### src/rtl/iter_alu_pkg.sv
// iter_alu_pkg: shared definitions for the iterative ALU.
//   - op_e    : operation encodings carried on the operation bus
//   - FLAG_*  : bit positions of the status flags in the flag word
//   - state_e : control FSM state encoding (also exported for debug)
package iter_alu_pkg;

    typedef enum logic [1:0] {
        OP_DIV = 2'd0,
        OP_MUL = 2'd1,
        OP_ADD = 2'd2,
        OP_NEG = 2'd3
    } op_e;

    localparam int FLAG_Z  = 0;
    localparam int FLAG_N  = 1;
    localparam int FLAG_V  = 2;
    localparam int FLAG_DZ = 3;

    typedef enum logic [1:0] {
        S_IDLE = 2'd0,
        S_CALC = 2'd1,
        S_FIN  = 2'd2
    } state_e;

endpackage

### src/rtl/iter_alu_if.sv
// iter_alu_if: request/response bundle of the iterative ALU.
//
// Handshake: the master raises start together with operation/a/b/flags_in;
// the request is taken on the rising edge where ready=1 and start=1, and
// start is ignored whenever ready=0. The slave answers with a one-cycle done
// pulse; r/rem/flags_out change only in that cycle and hold until the next
// done or reset.
//
//   master drives : start, operation, a, b, flags_in
//   slave drives  : ready, done, r, rem, flags_out
interface iter_alu_if #(
    parameter int WIDTH   = 16,
    parameter int OP_BITS = 2
);
    logic               start;
    logic [OP_BITS-1:0] operation;
    logic [WIDTH-1:0]   a;
    logic [WIDTH-1:0]   b;
    logic [WIDTH-1:0]   flags_in;
    logic               ready;
    logic               done;
    logic [WIDTH-1:0]   r;
    logic [WIDTH-1:0]   rem;
    logic [WIDTH-1:0]   flags_out;

    modport master (
        output start, operation, a, b, flags_in,
        input  ready, done, r, rem, flags_out
    );

    modport slave (
        input  start, operation, a, b, flags_in,
        output ready, done, r, rem, flags_out
    );
endinterface

### src/rtl/iter_alu_muldiv_core.sv
// muldiv_core: datapath for unsigned shift-add multiply and restoring divide.
// Operates on magnitudes only; the caller applies signs.
//
//   clk_i, rst_i : clock, asynchronous active-high reset
//   load_i       : load magnitudes and mode (is_div_i) for a new operation
//   step_i       : perform one iteration
//   mag_a_i/b_i  : operand magnitudes (A, B)
//   acc_nxt_o    : value acc takes at this edge (MUL: product high half,
//                  DIV: remainder)
//   shr_nxt_o    : value shr takes at this edge (MUL: product low half,
//                  DIV: quotient)
// The *_nxt_o outputs let the owner capture the final result on the same
// edge that performs the last step.
module muldiv_core #(
    parameter int WIDTH = 16
) (
    input  logic             clk_i,
    input  logic             rst_i,
    input  logic             load_i,
    input  logic             step_i,
    input  logic             is_div_i,
    input  logic [WIDTH-1:0] mag_a_i,
    input  logic [WIDTH-1:0] mag_b_i,
    output logic [WIDTH-1:0] acc_nxt_o,
    output logic [WIDTH-1:0] shr_nxt_o
);

    logic [WIDTH-1:0] acc_q, acc_d;
    logic [WIDTH-1:0] shr_q, shr_d;
    logic [WIDTH-1:0] den_q, den_d;
    logic             div_q, div_d;
    logic [WIDTH:0]   mul_sum;
    logic [WIDTH:0]   div_shift;
    logic [WIDTH:0]   div_diff;

    always_comb begin
        acc_d     = acc_q;
        shr_d     = shr_q;
        den_d     = den_q;
        div_d     = div_q;
        mul_sum   = '0;
        div_shift = '0;
        div_diff  = '0;
        if (load_i) begin
            // DIV: shr holds the dividend, den the divisor.
            // MUL: shr holds the multiplier, den the multiplicand.
            acc_d = '0;
            div_d = is_div_i;
            shr_d = is_div_i ? mag_a_i : mag_b_i;
            den_d = is_div_i ? mag_b_i : mag_a_i;
        end else if (step_i) begin
            if (div_q) begin
                // Bring in the next dividend bit; subtract if it fits.
                div_shift = {acc_q, shr_q[WIDTH-1]};
                div_diff  = div_shift - {1'b0, den_q};
                if (!div_diff[WIDTH]) begin
                    acc_d = div_diff[WIDTH-1:0];
                    shr_d = {shr_q[WIDTH-2:0], 1'b1};
                end else begin
                    acc_d = div_shift[WIDTH-1:0];
                    shr_d = {shr_q[WIDTH-2:0], 1'b0};
                end
            end else begin
                // Add multiplicand on multiplier LSB, then shift the
                // {carry, acc, shr} chain right by one.
                mul_sum = {1'b0, acc_q} + (shr_q[0] ? {1'b0, den_q} : '0);
                acc_d   = mul_sum[WIDTH:1];
                shr_d   = {mul_sum[0], shr_q[WIDTH-1:1]};
            end
        end
    end

    always_ff @(posedge clk_i or posedge rst_i) begin
        if (rst_i) begin
            acc_q <= '0;
            shr_q <= '0;
            den_q <= '0;
            div_q <= 1'b0;
        end else begin
            acc_q <= acc_d;
            shr_q <= shr_d;
            den_q <= den_d;
            div_q <= div_d;
        end
    end

    assign acc_nxt_o = acc_d;
    assign shr_nxt_o = shr_d;

endmodule

### src/rtl/iter_alu.sv
// iter_alu: iterative signed ALU (DIV, MUL, ADD, NEG) with flag word.
//
//   clk, rst : clock, asynchronous active-high reset
//   bus      : iter_alu_if.slave request/response bundle
//   state_o  : current FSM state (debug)
//
// ADD, NEG and divide-by-zero finish one cycle after accept. MUL and DIV
// iterate WIDTH cycles in muldiv_core and finish WIDTH+1 cycles after accept.
// All results and flags are registered.
module iter_alu
    import iter_alu_pkg::*;
#(
    parameter int WIDTH   = 16,
    parameter int OP_BITS = 2
) (
    input  logic        clk,
    input  logic        rst,
    iter_alu_if.slave   bus,
    output state_e      state_o
);

    localparam int CW = $clog2(WIDTH + 1);
    localparam int PW = 2 * WIDTH;
    localparam logic [WIDTH-1:0] MIN_VAL = {1'b1, {(WIDTH-1){1'b0}}};

    function automatic logic [WIDTH-1:0] mag(input logic [WIDTH-1:0] x);
        return x[WIDTH-1] ? (~x + WIDTH'(1)) : x;
    endfunction

    // Upper bits come from the captured flag word; bits 3..0 are status.
    function automatic logic [WIDTH-1:0] mk_flags(
        input logic [WIDTH-1:0] res,
        input logic             v,
        input logic             dz,
        input logic [WIDTH-1:0] hi
    );
        logic [WIDTH-1:0] f;
        f          = hi & ~WIDTH'(4'hF);
        f[FLAG_Z]  = (res == '0);
        f[FLAG_N]  = res[WIDTH-1];
        f[FLAG_V]  = v;
        f[FLAG_DZ] = dz;
        return f;
    endfunction

    state_e           state_q;
    logic [CW-1:0]    cnt_q;
    logic             is_div_q;
    logic             a_neg_q;
    logic             b_neg_q;
    logic [WIDTH-1:0] fhi_q;
    logic             ready_q;
    logic             done_q;
    logic [WIDTH-1:0] r_q;
    logic [WIDTH-1:0] rem_q;
    logic [WIDTH-1:0] flags_q;

    logic op_div, op_mul, op_neg, b_zero, fast, core_load, core_step;

    assign op_div    = (bus.operation == OP_BITS'(OP_DIV));
    assign op_mul    = (bus.operation == OP_BITS'(OP_MUL));
    assign op_neg    = (bus.operation == OP_BITS'(OP_NEG));
    assign b_zero    = (bus.b == '0);
    assign fast      = !(op_mul || (op_div && !b_zero));
    assign core_load = (state_q == S_IDLE) && bus.start && !fast;
    assign core_step = (state_q == S_CALC);

    // Single-cycle results, computed from the request at the accept edge.
    // Encodings beyond NEG (OP_BITS > 2) fall through to ADD.
    logic [WIDTH-1:0] add_sum, fast_r, fast_rem;
    logic             fast_v, fast_dz;

    always_comb begin
        add_sum  = bus.a + bus.b;
        fast_r   = add_sum;
        fast_rem = '0;
        fast_v   = (bus.a[WIDTH-1] == bus.b[WIDTH-1]) &&
                   (add_sum[WIDTH-1] != bus.a[WIDTH-1]);
        fast_dz  = 1'b0;
        if (op_div) begin
            fast_r   = '0;
            fast_rem = bus.a;
            fast_v   = 1'b0;
            fast_dz  = 1'b1;
        end else if (op_neg) begin
            fast_r = ~bus.a + WIDTH'(1);
            fast_v = (bus.a == MIN_VAL);
        end
    end

    // Sign fix-up of the iterative result, valid on the last CALC edge.
    logic [WIDTH-1:0] acc_nxt, shr_nxt;
    logic [PW-1:0]    prod_mag, prod_s;
    logic [WIDTH-1:0] quot_s, rem_s, slow_r, slow_rem;
    logic             res_neg, mul_v, div_v, slow_v;

    always_comb begin
        res_neg  = a_neg_q ^ b_neg_q;
        prod_mag = {acc_nxt, shr_nxt};
        prod_s   = res_neg ? (~prod_mag + PW'(1)) : prod_mag;
        // Representable iff the top WIDTH+1 bits are a pure sign extension.
        mul_v    = !((&prod_s[PW-1:WIDTH-1]) || !(|prod_s[PW-1:WIDTH-1]));
        quot_s   = res_neg ? (~shr_nxt + WIDTH'(1)) : shr_nxt;
        rem_s    = a_neg_q ? (~acc_nxt + WIDTH'(1)) : acc_nxt;
        // Only MIN / -1 yields a positive quotient with the top bit set.
        div_v    = !res_neg && shr_nxt[WIDTH-1];
        slow_r   = is_div_q ? quot_s : prod_s[WIDTH-1:0];
        slow_rem = is_div_q ? rem_s : '0;
        slow_v   = is_div_q ? div_v : mul_v;
    end

    muldiv_core #(.WIDTH(WIDTH)) u_core (
        .clk_i     (clk),
        .rst_i     (rst),
        .load_i    (core_load),
        .step_i    (core_step),
        .is_div_i  (op_div),
        .mag_a_i   (mag(bus.a)),
        .mag_b_i   (mag(bus.b)),
        .acc_nxt_o (acc_nxt),
        .shr_nxt_o (shr_nxt)
    );

    always_ff @(posedge clk or posedge rst) begin
        if (rst) begin
            state_q  <= S_IDLE;
            cnt_q    <= '0;
            is_div_q <= 1'b0;
            a_neg_q  <= 1'b0;
            b_neg_q  <= 1'b0;
            fhi_q    <= '0;
            ready_q  <= 1'b1;
            done_q   <= 1'b0;
            r_q      <= '0;
            rem_q    <= '0;
            flags_q  <= '0;
        end else begin
            done_q <= 1'b0;
            case (state_q)
                S_IDLE: begin
                    if (bus.start) begin
                        ready_q  <= 1'b0;
                        cnt_q    <= '0;
                        is_div_q <= op_div;
                        a_neg_q  <= bus.a[WIDTH-1];
                        b_neg_q  <= bus.b[WIDTH-1];
                        fhi_q    <= bus.flags_in & ~WIDTH'(4'hF);
                        if (fast) begin
                            state_q <= S_FIN;
                            done_q  <= 1'b1;
                            r_q     <= fast_r;
                            rem_q   <= fast_rem;
                            flags_q <= mk_flags(fast_r, fast_v, fast_dz, bus.flags_in);
                        end else begin
                            state_q <= S_CALC;
                        end
                    end
                end
                S_CALC: begin
                    if (cnt_q == CW'(WIDTH - 1)) begin
                        state_q <= S_FIN;
                        done_q  <= 1'b1;
                        r_q     <= slow_r;
                        rem_q   <= slow_rem;
                        flags_q <= mk_flags(slow_r, slow_v, 1'b0, fhi_q);
                    end else begin
                        cnt_q <= cnt_q + CW'(1);
                    end
                end
                S_FIN: begin
                    state_q <= S_IDLE;
                    ready_q <= 1'b1;
                end
                default: begin
                    state_q <= S_IDLE;
                    ready_q <= 1'b1;
                end
            endcase
        end
    end

    assign bus.ready     = ready_q;
    assign bus.done      = done_q;
    assign bus.r         = r_q;
    assign bus.rem       = rem_q;
    assign bus.flags_out = flags_q;
    assign state_o       = state_q;

endmodule
### src/flat_wrapper.sv
// flat-port wrapper written by rule: the top's interface ports become plain ports
module iter_alu_flat import iter_alu_pkg::*;
#(
    parameter int WIDTH   = 16,
    parameter int OP_BITS = 2
)
  (clk, rst, state_o, bus_start, bus_operation, bus_a, bus_b, bus_flags_in, bus_ready, bus_done, bus_r, bus_rem, bus_flags_out);
  iter_alu_if #(.WIDTH(WIDTH), .OP_BITS(OP_BITS)) bus_i ();
  input  logic clk;
  input  logic rst;
  output state_e state_o;
  input wire logic [$bits(bus_i.start)-1:0] bus_start;
  input wire logic [$bits(bus_i.operation)-1:0] bus_operation;
  input wire logic [$bits(bus_i.a)-1:0] bus_a;
  input wire logic [$bits(bus_i.b)-1:0] bus_b;
  input wire logic [$bits(bus_i.flags_in)-1:0] bus_flags_in;
  output wire logic [$bits(bus_i.ready)-1:0] bus_ready;
  output wire logic [$bits(bus_i.done)-1:0] bus_done;
  output wire logic [$bits(bus_i.r)-1:0] bus_r;
  output wire logic [$bits(bus_i.rem)-1:0] bus_rem;
  output wire logic [$bits(bus_i.flags_out)-1:0] bus_flags_out;
  assign bus_i.start = bus_start;
  assign bus_i.operation = bus_operation;
  assign bus_i.a = bus_a;
  assign bus_i.b = bus_b;
  assign bus_i.flags_in = bus_flags_in;
  assign bus_ready = bus_i.ready;
  assign bus_done = bus_i.done;
  assign bus_r = bus_i.r;
  assign bus_rem = bus_i.rem;
  assign bus_flags_out = bus_i.flags_out;
  iter_alu #(.WIDTH(WIDTH), .OP_BITS(OP_BITS)) u_core (.clk(clk), .rst(rst), .bus(bus_i), .state_o(state_o));
endmodule
### config.mk
export PLATFORM = ihp-sg13g2
export DESIGN_NAME = iter_alu_flat
export DESIGN_NICKNAME = d
export VERILOG_FILES = /design/src/rtl/iter_alu_pkg.sv /design/src/rtl/iter_alu_if.sv /design/src/rtl/iter_alu_muldiv_core.sv /design/src/rtl/iter_alu.sv /design/src/flat_wrapper.sv
export SDC_FILE = /design/constraint.sdc
export NUM_CORES = 1
export LEC_CHECK = 0
export BUFFER_PORTS_ARGS = -buffer_cell sg13g2_buf_2
export CAP_MARGIN = 30
export CORE_UTILIZATION = 40
export DETAILED_ROUTE_END_ITERATION = 16
export GPL_ROUTABILITY_DRIVEN = 0
export HOLD_SLACK_MARGIN = 0.05
export PLACE_DENSITY = 0.61
export SLEW_MARGIN = 20
export SYNTH_ARGS = -nofsm -noshare
export SYNTH_HDL_FRONTEND = slang
export SYNTH_SLANG_ARGS = --single-unit
### constraint.sdc
create_clock -name clk -period 5.7 [get_ports clk]
set_clock_uncertainty 0.1 [all_clocks]
set_input_delay 1.14 -clock clk [delete_from_list [all_inputs] [get_ports clk]]
set_output_delay 1.14 -clock clk [all_outputs]
set_load 0.005 [all_outputs]
==> flow_summary.yaml, run 1 <==
timing:
  rsz0062_at_grt: "no"
  slew_headroom_pct: 71.1
  min_period_ns: 4.41
  worst_slew_pin_slew_ns: 0.725
  fin_hold_ws_ns: 0.201
  setup-violations-final: 0
  fanout_violations: 1
  fmax_mhz: 227
  finalSetupTns_ns: 0
  finalHoldViolCount: 0
  slew_viol_final: 0
  min_period_over_period_pct: 77.3
clocking:
  clock_sinks: 120
  cts_max_path_buffers: 3
  clkLatencyLatePin_ns: 0.37
  cts_hold_buf: 0
  clk_pin_slew_ns: 0.03
  clockRootBuffer: "buf_8"
  cts_tree: "done"
  post-cts-setup-buffers: 0
  htreeDepth: 5
  cts_resized: 0
  cts_inserted_buffers: 49
floorplanning:
  die_w_um: 276
  fp.dieH_um: 276
  die_area_mm2: 0.0764
  core_mm2: 0.0574
  nWellTaps: 0
  num_rows: 63
  num_io_pins: 105
  initial_core_util_pct: 40.6
final_layout:
  drive_gt1_share_pct: 9.56
  fin_util_pct: 42.5
  fill_cells: 3666
  n_antenna_cell: 0
  postLayoutCellArea_mm2: 0.0244
  finalNetCount: 1982
  area_growth_pct: 4.65
critical_path:
  cp-end-kind: "flop"
  cp-start-kind: "flop"
  path_max_fanout: 8
  cpPeakStageDelay_ns: 0.53
  worstPathArrival_ns: 4.55
  cp_slowest_cell: "a221oi_1"
  regToRegStartpoint: "u_core.u_core.den_q[0]"
  worst-setup-path-type: "reg -> reg"
  critPathLaunch: "u_core.u_core.den_q[0]"
  cp.required_ns: 5.84
  crit_family: "compound AO/OA/AOI/OAI gates"
  r2r_slack_ns: 1.29
  path_cells: "nor2b_2 > a21oi_2 > a22oi_1 > nand3b_1 > nand3_1 > a221oi_1 > buf_1 > nand3_1 > a221oi_1 > o21ai_1 > nor4_2 > nand3_1 > o21ai_1 > mux2_1 > o21ai_1 > o21ai_1"
  crit_top_cell: "o21ai_1"
  critPathBufInv: 1
  endpoint: "u_core.bus.flags_out[2]"
  r2r_cells: 16
  cp.depth: 16
  rr_endpoint: "u_core.bus.flags_out[2]"
drt:
  initialDrtViolationCount: 960
  wl_per_cell_um: 30.9
  routed_wl_um: 59800
  vias: 13500
  vias_per_cell: 7.00
  drc_errors: 0
  drtPass1Iterations: 5
  postRouteAntennaNets: 0
logic_synthesis:
  syn_nets: 1905
  yosysUniqueCellTypes: 42
  syn_inst: 1852
  synth_most_common_cell: "a21oi_1"
  synth_top_cells_by_area: "dfrbpq_1 (25%), a21oi_1 (6.8%), xnor2_1 (5.6%)"
  yosys.area.top_type_share_pct: 25.2
  yosysTopAreaCell: "dfrbpq_1"
  synthFlopType: "dfrbpq_1"
  synth.avg_cell_area_um2: 12.6
  ys_seq_area_share_pct: 25.2
  yosysWarnings: 1
  ys_top_cells_by_count: "a21oi_1 (175), nand2_1 (174), nor2_1 (173)"
  netlist_area_mm2: 0.0233
  synth-seq-cells: 120
place:
  place_area_mm2: 0.0228
  port_buffers: 100
  hpwl_um: 48300
global_routing:
  antenna_found_initial: 0
  grt_max_degree: 17
  grtUsageTotal_pct: 10.2
  grt_pass1_vias: 13200
  grt_pass1_wl_um: 90800
  gr-total-overflow: 0
power_and_ir_drop:
  leakage_uw: 2.17
  ir_drop_uv: 16400
  p_per_area_mw_per_mm2: 280
  finalPower_uw: 6840
flow_run:
  cap_violations: 0
outcome:
  violations: "fanout limit"
  outcome: "finished with violations"
worst_hold_path:
  hp-class: "reg -> reg"
  hp-start: "u_core.bus.rem[11]"
==> flip-flops by register name, summed over array words and instances, names as in the netlist <==
| signal | cells |
|---|---|
| u_core.a_neg_q | 1 |
| u_core.b_neg_q | 1 |
| u_core.bus.done | 1 |
| u_core.bus.flags_out | 16 |
| u_core.bus.r | 15 |
| u_core.bus.ready | 1 |
| u_core.bus.rem | 16 |
| u_core.cnt_q | 5 |
| u_core.fhi_q | 12 |
| u_core.is_div_q | 1 |
| u_core.state_o | 2 |
| u_core.u_core.acc_q | 16 |
| u_core.u_core.den_q | 16 |
| u_core.u_core.div_q | 1 |
| u_core.u_core.shr_q | 16 |
==> placed cells by master, fill, tap and decap left out, drive strengths merged, types with 27 or more instances in the layout <==
cell type	Yosys	routed
buf	243	318
a21oi	180	180
nand2	175	175
nor2	174	174
o21ai	137	137
dfrbpq	120	120
xnor2	90	90
inv	73	81
nand3	79	79
nor3	71	71
and2	61	61
mux2	51	51
a221oi	45	45
nor4	45	45
a22oi	42	42
nand2b	40	40
nand4	38	38
a21o	37	37
xor2	27	27
==> where the power goes <==
part | switching [uW] | internal (uW)
logic | 2360 | 1380
registers | 218 | 1690
clock network | 355 | 835
==> routing by layer <==
metal	vias up	share of wire [%]	track usage (%)	wire (um)
Metal2	6353	47	24.2	27900
Metal4	2	7.2	0.959	4320
Metal3	572	46	16.5	27600
Metal1	6611	-	-	-
Metal5	-	0.010	0	6
==> cell type report <==
class | instances | area [um^2] | share of cell area (%)
clock buffer | 49 | 1500 | 6.17
clock inverter | 8 | 43.5 | 0.178
inverter | 73 | 426 | 1.75
multi-input combinational | 1416 | 14400 | 59.1
sequential | 120 | 5880 | 24.1
timing repair buffer | 269 | 2130 | 8.75
==> kinds of logic (layout without fill, tap and decap cells) <==
logic type | Yosys count | in the layout | share of synthesized area, %
flops | 120 | 120 | 25.2
mux | 51 | 51 | 3.99
buf+inv | 316 | 399 | 13.0
simple gates | 807 | 807 | 31.3
compound gates | 441 | 441 | 19.2
xor+xnor | 117 | 117 | 7.29
==> metrics by stage <==
| step | cells | setup WS (ns) |
|---|---|---|
| after detailed placement | 1878 | 1.12 |
| after global placement | 1878 | 1.14 |
| after CTS | 1935 | 1.42 |
| after global routing | 1935 | 0.952 |
| final | 1935 | 1.29 |
| after floorplan | 1852 | 1.95 |
==> worst register-to-register path: cells and delay by family, from the launching register on <==
| kind | cells | stage delay (ns) |
|---|---|---|
| flops | 1 | 0.28 |
| compound gates | 8 | 2.09 |
| simple gates | 6 | 1.38 |
| mux | 1 | 0.19 |
| buf+inv | 1 | 0.25 |
==> worst min-delay path by stage <==
stage | end | cells past startpoint
2_1_floorplan | u_core.bus.r[14] | 2
3_3_place_gp | u_core.bus.flags_out[13] | 2
3_5_place_dp | u_core.bus.r[10] | 2
4_1_cts | u_core.bus.flags_out[8] | 2
5_1_grt | u_core.bus.r[12] | 2
6_report | u_core.bus.rem[11] | 2
No activity file was read; power rests on OpenSTA's default activity.
==> run 2: changes to the inputs <==
--- a/config.mk
+++ b/config.mk
@@ -5,13 +5,14 @@
 export SDC_FILE = /design/constraint.sdc
 export NUM_CORES = 1
 export LEC_CHECK = 0
+export ABC_AREA = 1
 export BUFFER_PORTS_ARGS = -buffer_cell sg13g2_buf_2
 export CAP_MARGIN = 30
 export CORE_UTILIZATION = 40
 export DETAILED_ROUTE_END_ITERATION = 16
 export GPL_ROUTABILITY_DRIVEN = 0
 export HOLD_SLACK_MARGIN = 0.05
-export PLACE_DENSITY = 0.61
+export PLACE_DENSITY = 0.62
 export SLEW_MARGIN = 20
 export SYNTH_ARGS = -nofsm -noshare
 export SYNTH_HDL_FRONTEND = slang
==> constraint.sdc (replaced) <==
create_clock -name clk -period 4.36 [get_ports clk]
set_clock_uncertainty 0.1 [all_clocks]
set_input_delay 0.872 -clock clk [delete_from_list [all_inputs] [get_ports clk]]
set_output_delay 0.872 -clock clk [all_outputs]
set_load 0.005 [all_outputs]
==> flow_summary.yaml, run 2 <==
drt:
  vias_per_cell: 6.04
  wl_per_cell_um: 26.1
  wl_metal3_um: 21900
  routed_wl_um: 47100
  vias: 10900
  drc_errors: 0
  postRouteAntennaNets: 0
  wl_metal2_um: 22500
  initialDrtViolationCount: 655
  wl_metal4_um: 2630
  drtPass1Iterations: 7
power_and_ir_drop:
  p_int_uw: 4830
  power_frac_comb_pct: 50.1
  leakage_uw: 1.52
  p_sw_share_pct: 39.9
  finalPower_uw: 8040
  ir_drop_uv: 10800
  p_clk_share_pct: 19.3
  p_per_area_mw_per_mm2: 376
  seq_power_share_pct: 30.6
  p_switching_uw: 3210
logic_synthesis:
  yosys.area.top_type_share_pct: 32.7
  yosysUniqueCellTypes: 35
  yosysTopAreaCell: "dfrbpq_1"
  ys_top_cells_by_count: "nand2_1 (233), inv_1 (197), a21oi_1 (162)"
  synth.avg_cell_area_um2: 11.9
  synth_top_cells_by_area: "dfrbpq_1 (33%), nand2_1 (9.4%), a21oi_1 (8.2%)"
  netlist_area_mm2: 0.0180
  synth_most_common_cell: "nand2_1"
  ys_seq_area_share_pct: 32.7
  yosysWarnings: 1
  synth-seq-cells: 120
  synthFlopType: "dfrbpq_1"
  syn_inst: 1508
  syn_nets: 1561
place:
  place_area_mm2: 0.0197
  port_buffers: 100
  hpwl_um: 38300
global_routing:
  metal4_usage_pct: 0.221
  antenna_found_initial: 0
  grt_pass1_vias: 10600
  grtUsageTotal_pct: 10.1
  use_metal2_pct: 23.7
  grtUsagemetal3_pct: 17.0
  grt_pass1_wl_um: 70900
  gr-total-overflow: 0
  grt_max_degree: 17
  top_usage_layer: "Metal2"
floorplanning:
  die_w_um: 247
  nWellTaps: 0
  die_area_mm2: 0.0610
  num_io_pins: 105
  num_rows: 55
  initial_core_util_pct: 40.8
  core_mm2: 0.0440
  fp.dieH_um: 247
outcome:
  violations: "fanout limit"
  outcome: "finished with violations"
worst_hold_path:
  holdPathEnd: "u_core.cnt_q[4]"
  hold_depth: 1
  hp-class: "reg -> reg"
  hp-start: "u_core.cnt_q[4]"
critical_path:
  worst-setup-path-type: "in -> reg"
  worstPathArrival_ns: 4.30
  cp-start-kind: "input port"
  rr_endpoint: "u_core.bus.flags_out[2]"
  cp-end-kind: "flop"
  regToRegStartpoint: "u_core.u_core.den_q[0]"
  path_max_fanout: 6
  crit_top_cell: "buf_1"
  cpPeakStageDelay_ns: 0.15
  r2r_cells: 44
  cp_slowest_cell: "nand3_1"
  cp.required_ns: 4.52
  r2r_slack_ns: 0.32
timing:
  setup-violations-final: 0
  finalHoldViolCount: 0
  worst_slew_pin_slew_ns: 0.473
  fmax_mhz: 241
  fanout_violations: 1
  slew_viol_final: 0
  min_period_over_period_pct: 95.1
  slew_headroom_pct: 81.1
  min_period_ns: 4.15
final_layout:
  area_growth_pct: 18.9
  postLayoutCellArea_mm2: 0.0214
  drive_gt1_share_pct: 12.9
  layout_commonest_cell: "nand2_1"
  n_antenna_cell: 0
  finalNetCount: 1847
  layout_common_cells: "nand2_1 (232), buf_1 (214), inv_1 (205), a21oi_1 (160), o21ai_1 (156)"
clocking:
  cts_inserted_buffers: 49
  clk_pin_slew_ns: 0.03
  clockRootBuffer: "buf_8"
  cts_max_path_buffers: 3
  clock_sinks: 120
  htreeDepth: 5
  cts_tree: "done"
  cts_hold_buf: 0
  clkLatencyLatePin_ns: 0.38
flow_run:
  cap_violations: 0
run 2: metrics by stage:
stage	setup slack [ns]	utilization (%)	hold WS (ns)	cells	setup TNS, ns
global placement	-0.0496	44.7	0.168	1724	-0.0496
floorplan	0.370	-	0.158	1508	0
CTS	0.283	48.2	0.180	1781	0
finish	0.214	48.6	0.182	1800	0
detailed placement	-0.112	44.7	0.173	1724	-0.112
global route	-0.0427	48.6	0.185	1800	-0.0427
run 2: power groups by stage:
stage | logic (uW) | clock network [uW] | registers (uW)
floorplan | 2830 | 0 | 2390
global placement | 3900 | 0 | 2460
detailed placement | 3950 | 0 | 2470
CTS | 3980 | 1560 | 2460
global route | 4470 | 1620 | 2500
finish | 4030 | 1550 | 2460
run 2: repair_timing:
item                                    CTS  global route
setup buffers                             0            19
gates resized for setup                   0             8
endpoints found under the setup margin    0             1
run 2: kinds of logic after synthesis:
family / after synthesis / synth area share, %
multiplexers: 4 / 0.404
buffers and inverters: 294 / 10.6
XOR/XNOR: 90 / 7.27
AND/OR/NAND/NOR: 619 / 28.6
flip-flops: 120 / 32.7
AO/OA/AOI/OAI: 381 / 20.4
run 2: worst max-delay path by stage:
stage                                    to      from  cells after the start
floorplan           u_core.bus.flags_out[2]  bus_a[1]                     40
global placement    u_core.bus.flags_out[2]  bus_b[0]                     34
detailed placement  u_core.bus.flags_out[2]  bus_b[0]                     34
CTS                 u_core.bus.flags_out[2]  bus_b[0]                     34
global route        u_core.bus.flags_out[2]  bus_b[2]                     43
finish              u_core.bus.flags_out[2]  bus_b[2]                     43
run 2: final cells by class:
class,instances,area (um^2)
fill,2718,22600
multi-input combinational,1094,10200
inverter,203,1130
clock buffer,49,1500
clock inverter,8,43.5
timing repair buffer,326,2600
sequential,120,5880
run 2: critical path: cells and delay by family:
family	cells	cell delay, ns
buf+inv	22	1.59
compound gates	3	0.23
xor+xnor	1	0.12
simple gates	17	1.49
run 2: routing by layer:
layer	share of wire, %	up-vias
Metal1	-	5582
Metal2	48	4951
Metal3	47	332
Metal4	5.6	6
Metal5	0.030	-
==> run 3: changes to the inputs <==
--- a/config.mk
+++ b/config.mk
@@ -16,4 +16,5 @@
 export SLEW_MARGIN = 20
 export SYNTH_ARGS = -nofsm -noshare
 export SYNTH_HDL_FRONTEND = slang
+export SYNTH_HIERARCHICAL = 1
 export SYNTH_SLANG_ARGS = --single-unit
==> flow_summary.yaml, run 3 <==
critical_path:
  cp-end-kind: "flop"
  worst-setup-path-type: "reg -> reg"
  r2r_cells: 55
  worstPathArrival_ns: 4.47
  cp_slowest_cell: "dfrbpq_2"
  crit_family: "buffers and inverters"
  cp.required_ns: 4.52
  cpPeakStageDelay_ns: 0.20
  regToRegStartpoint: "u_core/u_core/acc_q[0]"
  crit_top_cell: "buf_1"
  rr_endpoint: "u_core/bus.flags_out[2]"
  path_max_fanout: 3
  critPathBufInv: 25
  cp-start-kind: "flop"
  r2r_slack_ns: 0.05
logic_synthesis:
  synth-seq-cells: 120
  synth_most_common_cell: "nand2_1"
  yosys.area.top_type_share_pct: 32.4
  syn_nets: 1591
  yosysTopAreaCell: "dfrbpq_1"
  syn_inst: 1538
  ys_top_cells_by_count: "nand2_1 (312), inv_1 (187), a21oi_1 (160)"
  netlist_area_mm2: 0.0182
  synthFlopType: "dfrbpq_1"
  synth.avg_cell_area_um2: 11.8
  yosysWarnings: 5
  ys_seq_area_share_pct: 32.4
  yosysUniqueCellTypes: 32
  synth_top_cells_by_area: "dfrbpq_1 (32%), nand2_1 (12%), a21oi_1 (8.0%)"
global_routing:
  grt_pass1_vias: 10800
  antenna_found_initial: 0
  grtUsageTotal_pct: 10.0
  gr-total-overflow: 0
  grt_max_degree: 17
  grt_pass1_wl_um: 71800
final_layout:
  n_antenna_cell: 0
  layout_commonest_cell: "nand2_1"
  postLayoutCellArea_mm2: 0.0217
  multi_input_area_mm2: 0.0105
  drive_gt1_share_pct: 14.1
  area_growth_pct: 19.4
  register_area_mm2: 0.00589
  layout_common_cells: "nand2_1 (305), buf_1 (230), inv_1 (194), a21oi_1 (160), o21ai_1 (159)"
  fill_cells: 2809
  finalNetCount: 1900
drt:
  drtPass1Iterations: 5
  wl_per_cell_um: 25.6
  drc_errors: 0
  initialDrtViolationCount: 830
  postRouteAntennaNets: 0
  vias: 11200
  vias_per_cell: 6.06
  routed_wl_um: 47400
floorplanning:
  num_io_pins: 105
  die_area_mm2: 0.0616
  core_mm2: 0.0450
  initial_core_util_pct: 40.4
  num_rows: 56
  die_w_um: 248
  nWellTaps: 0
  fp.dieH_um: 248
timing:
  min_period_ns: 4.31
  finalSetupTns_ns: 0
  min_period_over_period_pct: 99.0
  fanout_violations: 1
  slew_headroom_pct: 87.8
  rsz0062_at_grt: "yes"
  fmax_mhz: 232
  slew_viol_final: 0
  fin_hold_ws_ns: 0.180
  setup-violations-final: 0
  worst_slew_pin_slew_ns: 0.305
  finalHoldViolCount: 0
clocking:
  clkLatencyLatePin_ns: 0.37
  clk_pin_slew_ns: 0.03
  cts_inserted_buffers: 49
  cts_max_path_buffers: 3
  htreeDepth: 5
  clock_sinks: 120
  cts_tree: "done"
  clockRootBuffer: "buf_8"
  cts_hold_buf: 0
power_and_ir_drop:
  ir_drop_uv: 19400
  leakage_uw: 1.56
  p_per_area_mw_per_mm2: 368
worst_hold_path:
  hp-class: "reg -> reg"
  holdPathEnd: "u_core/cnt_q[4]"
  hold_depth: 1
  hp-start: "u_core/cnt_q[4]"
place:
  port_buffers: 100
  place_area_mm2: 0.0198
  hpwl_um: 38100
outcome:
  outcome: "finished with violations"
  violations: "fanout limit"
flow_run:
  cap_violations: 0
-- run 3: through the flow --
step | util (%) | std cells | total power, uW | setup WS (ns)
final | 48.2 | 1853 | 8000 | 0.0453
after global routing | 48.2 | 1853 | 8550 | -0.281
after detailed placement | 43.9 | 1755 | 6180 | -0.326
after CTS | 47.4 | 1812 | 7760 | 0.0174
after floorplan | - | 1538 | 5050 | 0.00321
after global placement | 43.9 | 1755 | 6120 | -0.198
-- run 3: cell families (layout without fill, tap and decap cells) --
| logic type | Yosys count | in the layout | share of synthesized area (%) |
|---|---|---|---|
| xor+xnor | 95 | 95 | 7.59 |
| buf+inv | 280 | 595 | 10.4 |
| compound gates | 381 | 381 | 19.7 |
| mux | 4 | 4 | 0.399 |
| simple gates | 658 | 658 | 29.5 |
| flops | 120 | 120 | 32.4 |
-- run 3: timing repair --
item                       CTS  global route
setup endpoints to repair    0             1
setup buffers                0            45
resized for setup            0            27
-- run 3: cell type report --
class	count	area share (%)
Sequential cell	120	27.1
Clock buffer	49	6.93
Inverter	199	5.18
Timing Repair Buffer	339	12.3
Clock inverter	8	0.201
Multi-Input combinational cell	1138	48.2
-- run 3: per-layer routing --
| layer | GRT usage, % | routed length [um] | up-vias |
|---|---|---|---|
| Metal2 | 24.1 | 23800 | 5167 |
| Metal4 | 0.502 | 2490 | 8 |
| Metal1 | - | - | 5696 |
| Metal5 | 0 | 36 | - |
| Metal3 | 16.3 | 21000 | 353 |
-- run 3: worst reg2reg max path, delay by kind of cell, from the launching register on --
family          cells  stage delay, ns
flops               1            0.20
buf+inv            25            1.76
simple gates       23            1.53
xor+xnor            1            0.12
compound gates      6            0.51
-- run 3: how the worst max path moves through the flow --
stage,startpoint,to,depth (start not counted)
2_1_floorplan,bus_b[1],u_core/bus.flags_out[2],43
3_3_place_gp,bus_b[0],u_core/bus.flags_out[2],43
3_5_place_dp,bus_b[0],u_core/bus.flags_out[2],42
4_1_cts,u_core/u_core/den_q[2],u_core/bus.flags_out[2],46
5_1_grt,u_core/u_core/acc_q[0],u_core/bus.flags_out[2],55
6_report,u_core/u_core/acc_q[0],u_core/bus.flags_out[2],55
-- run 3: where the power goes --
| part | switching (uW) | internal [uW] |
|---|---|---|
| Sequential | 260 | 2230 |
| Clock | 456 | 1090 |
| Combinational | 2460 | 1500 |
| Total | 3180 | 4820 |
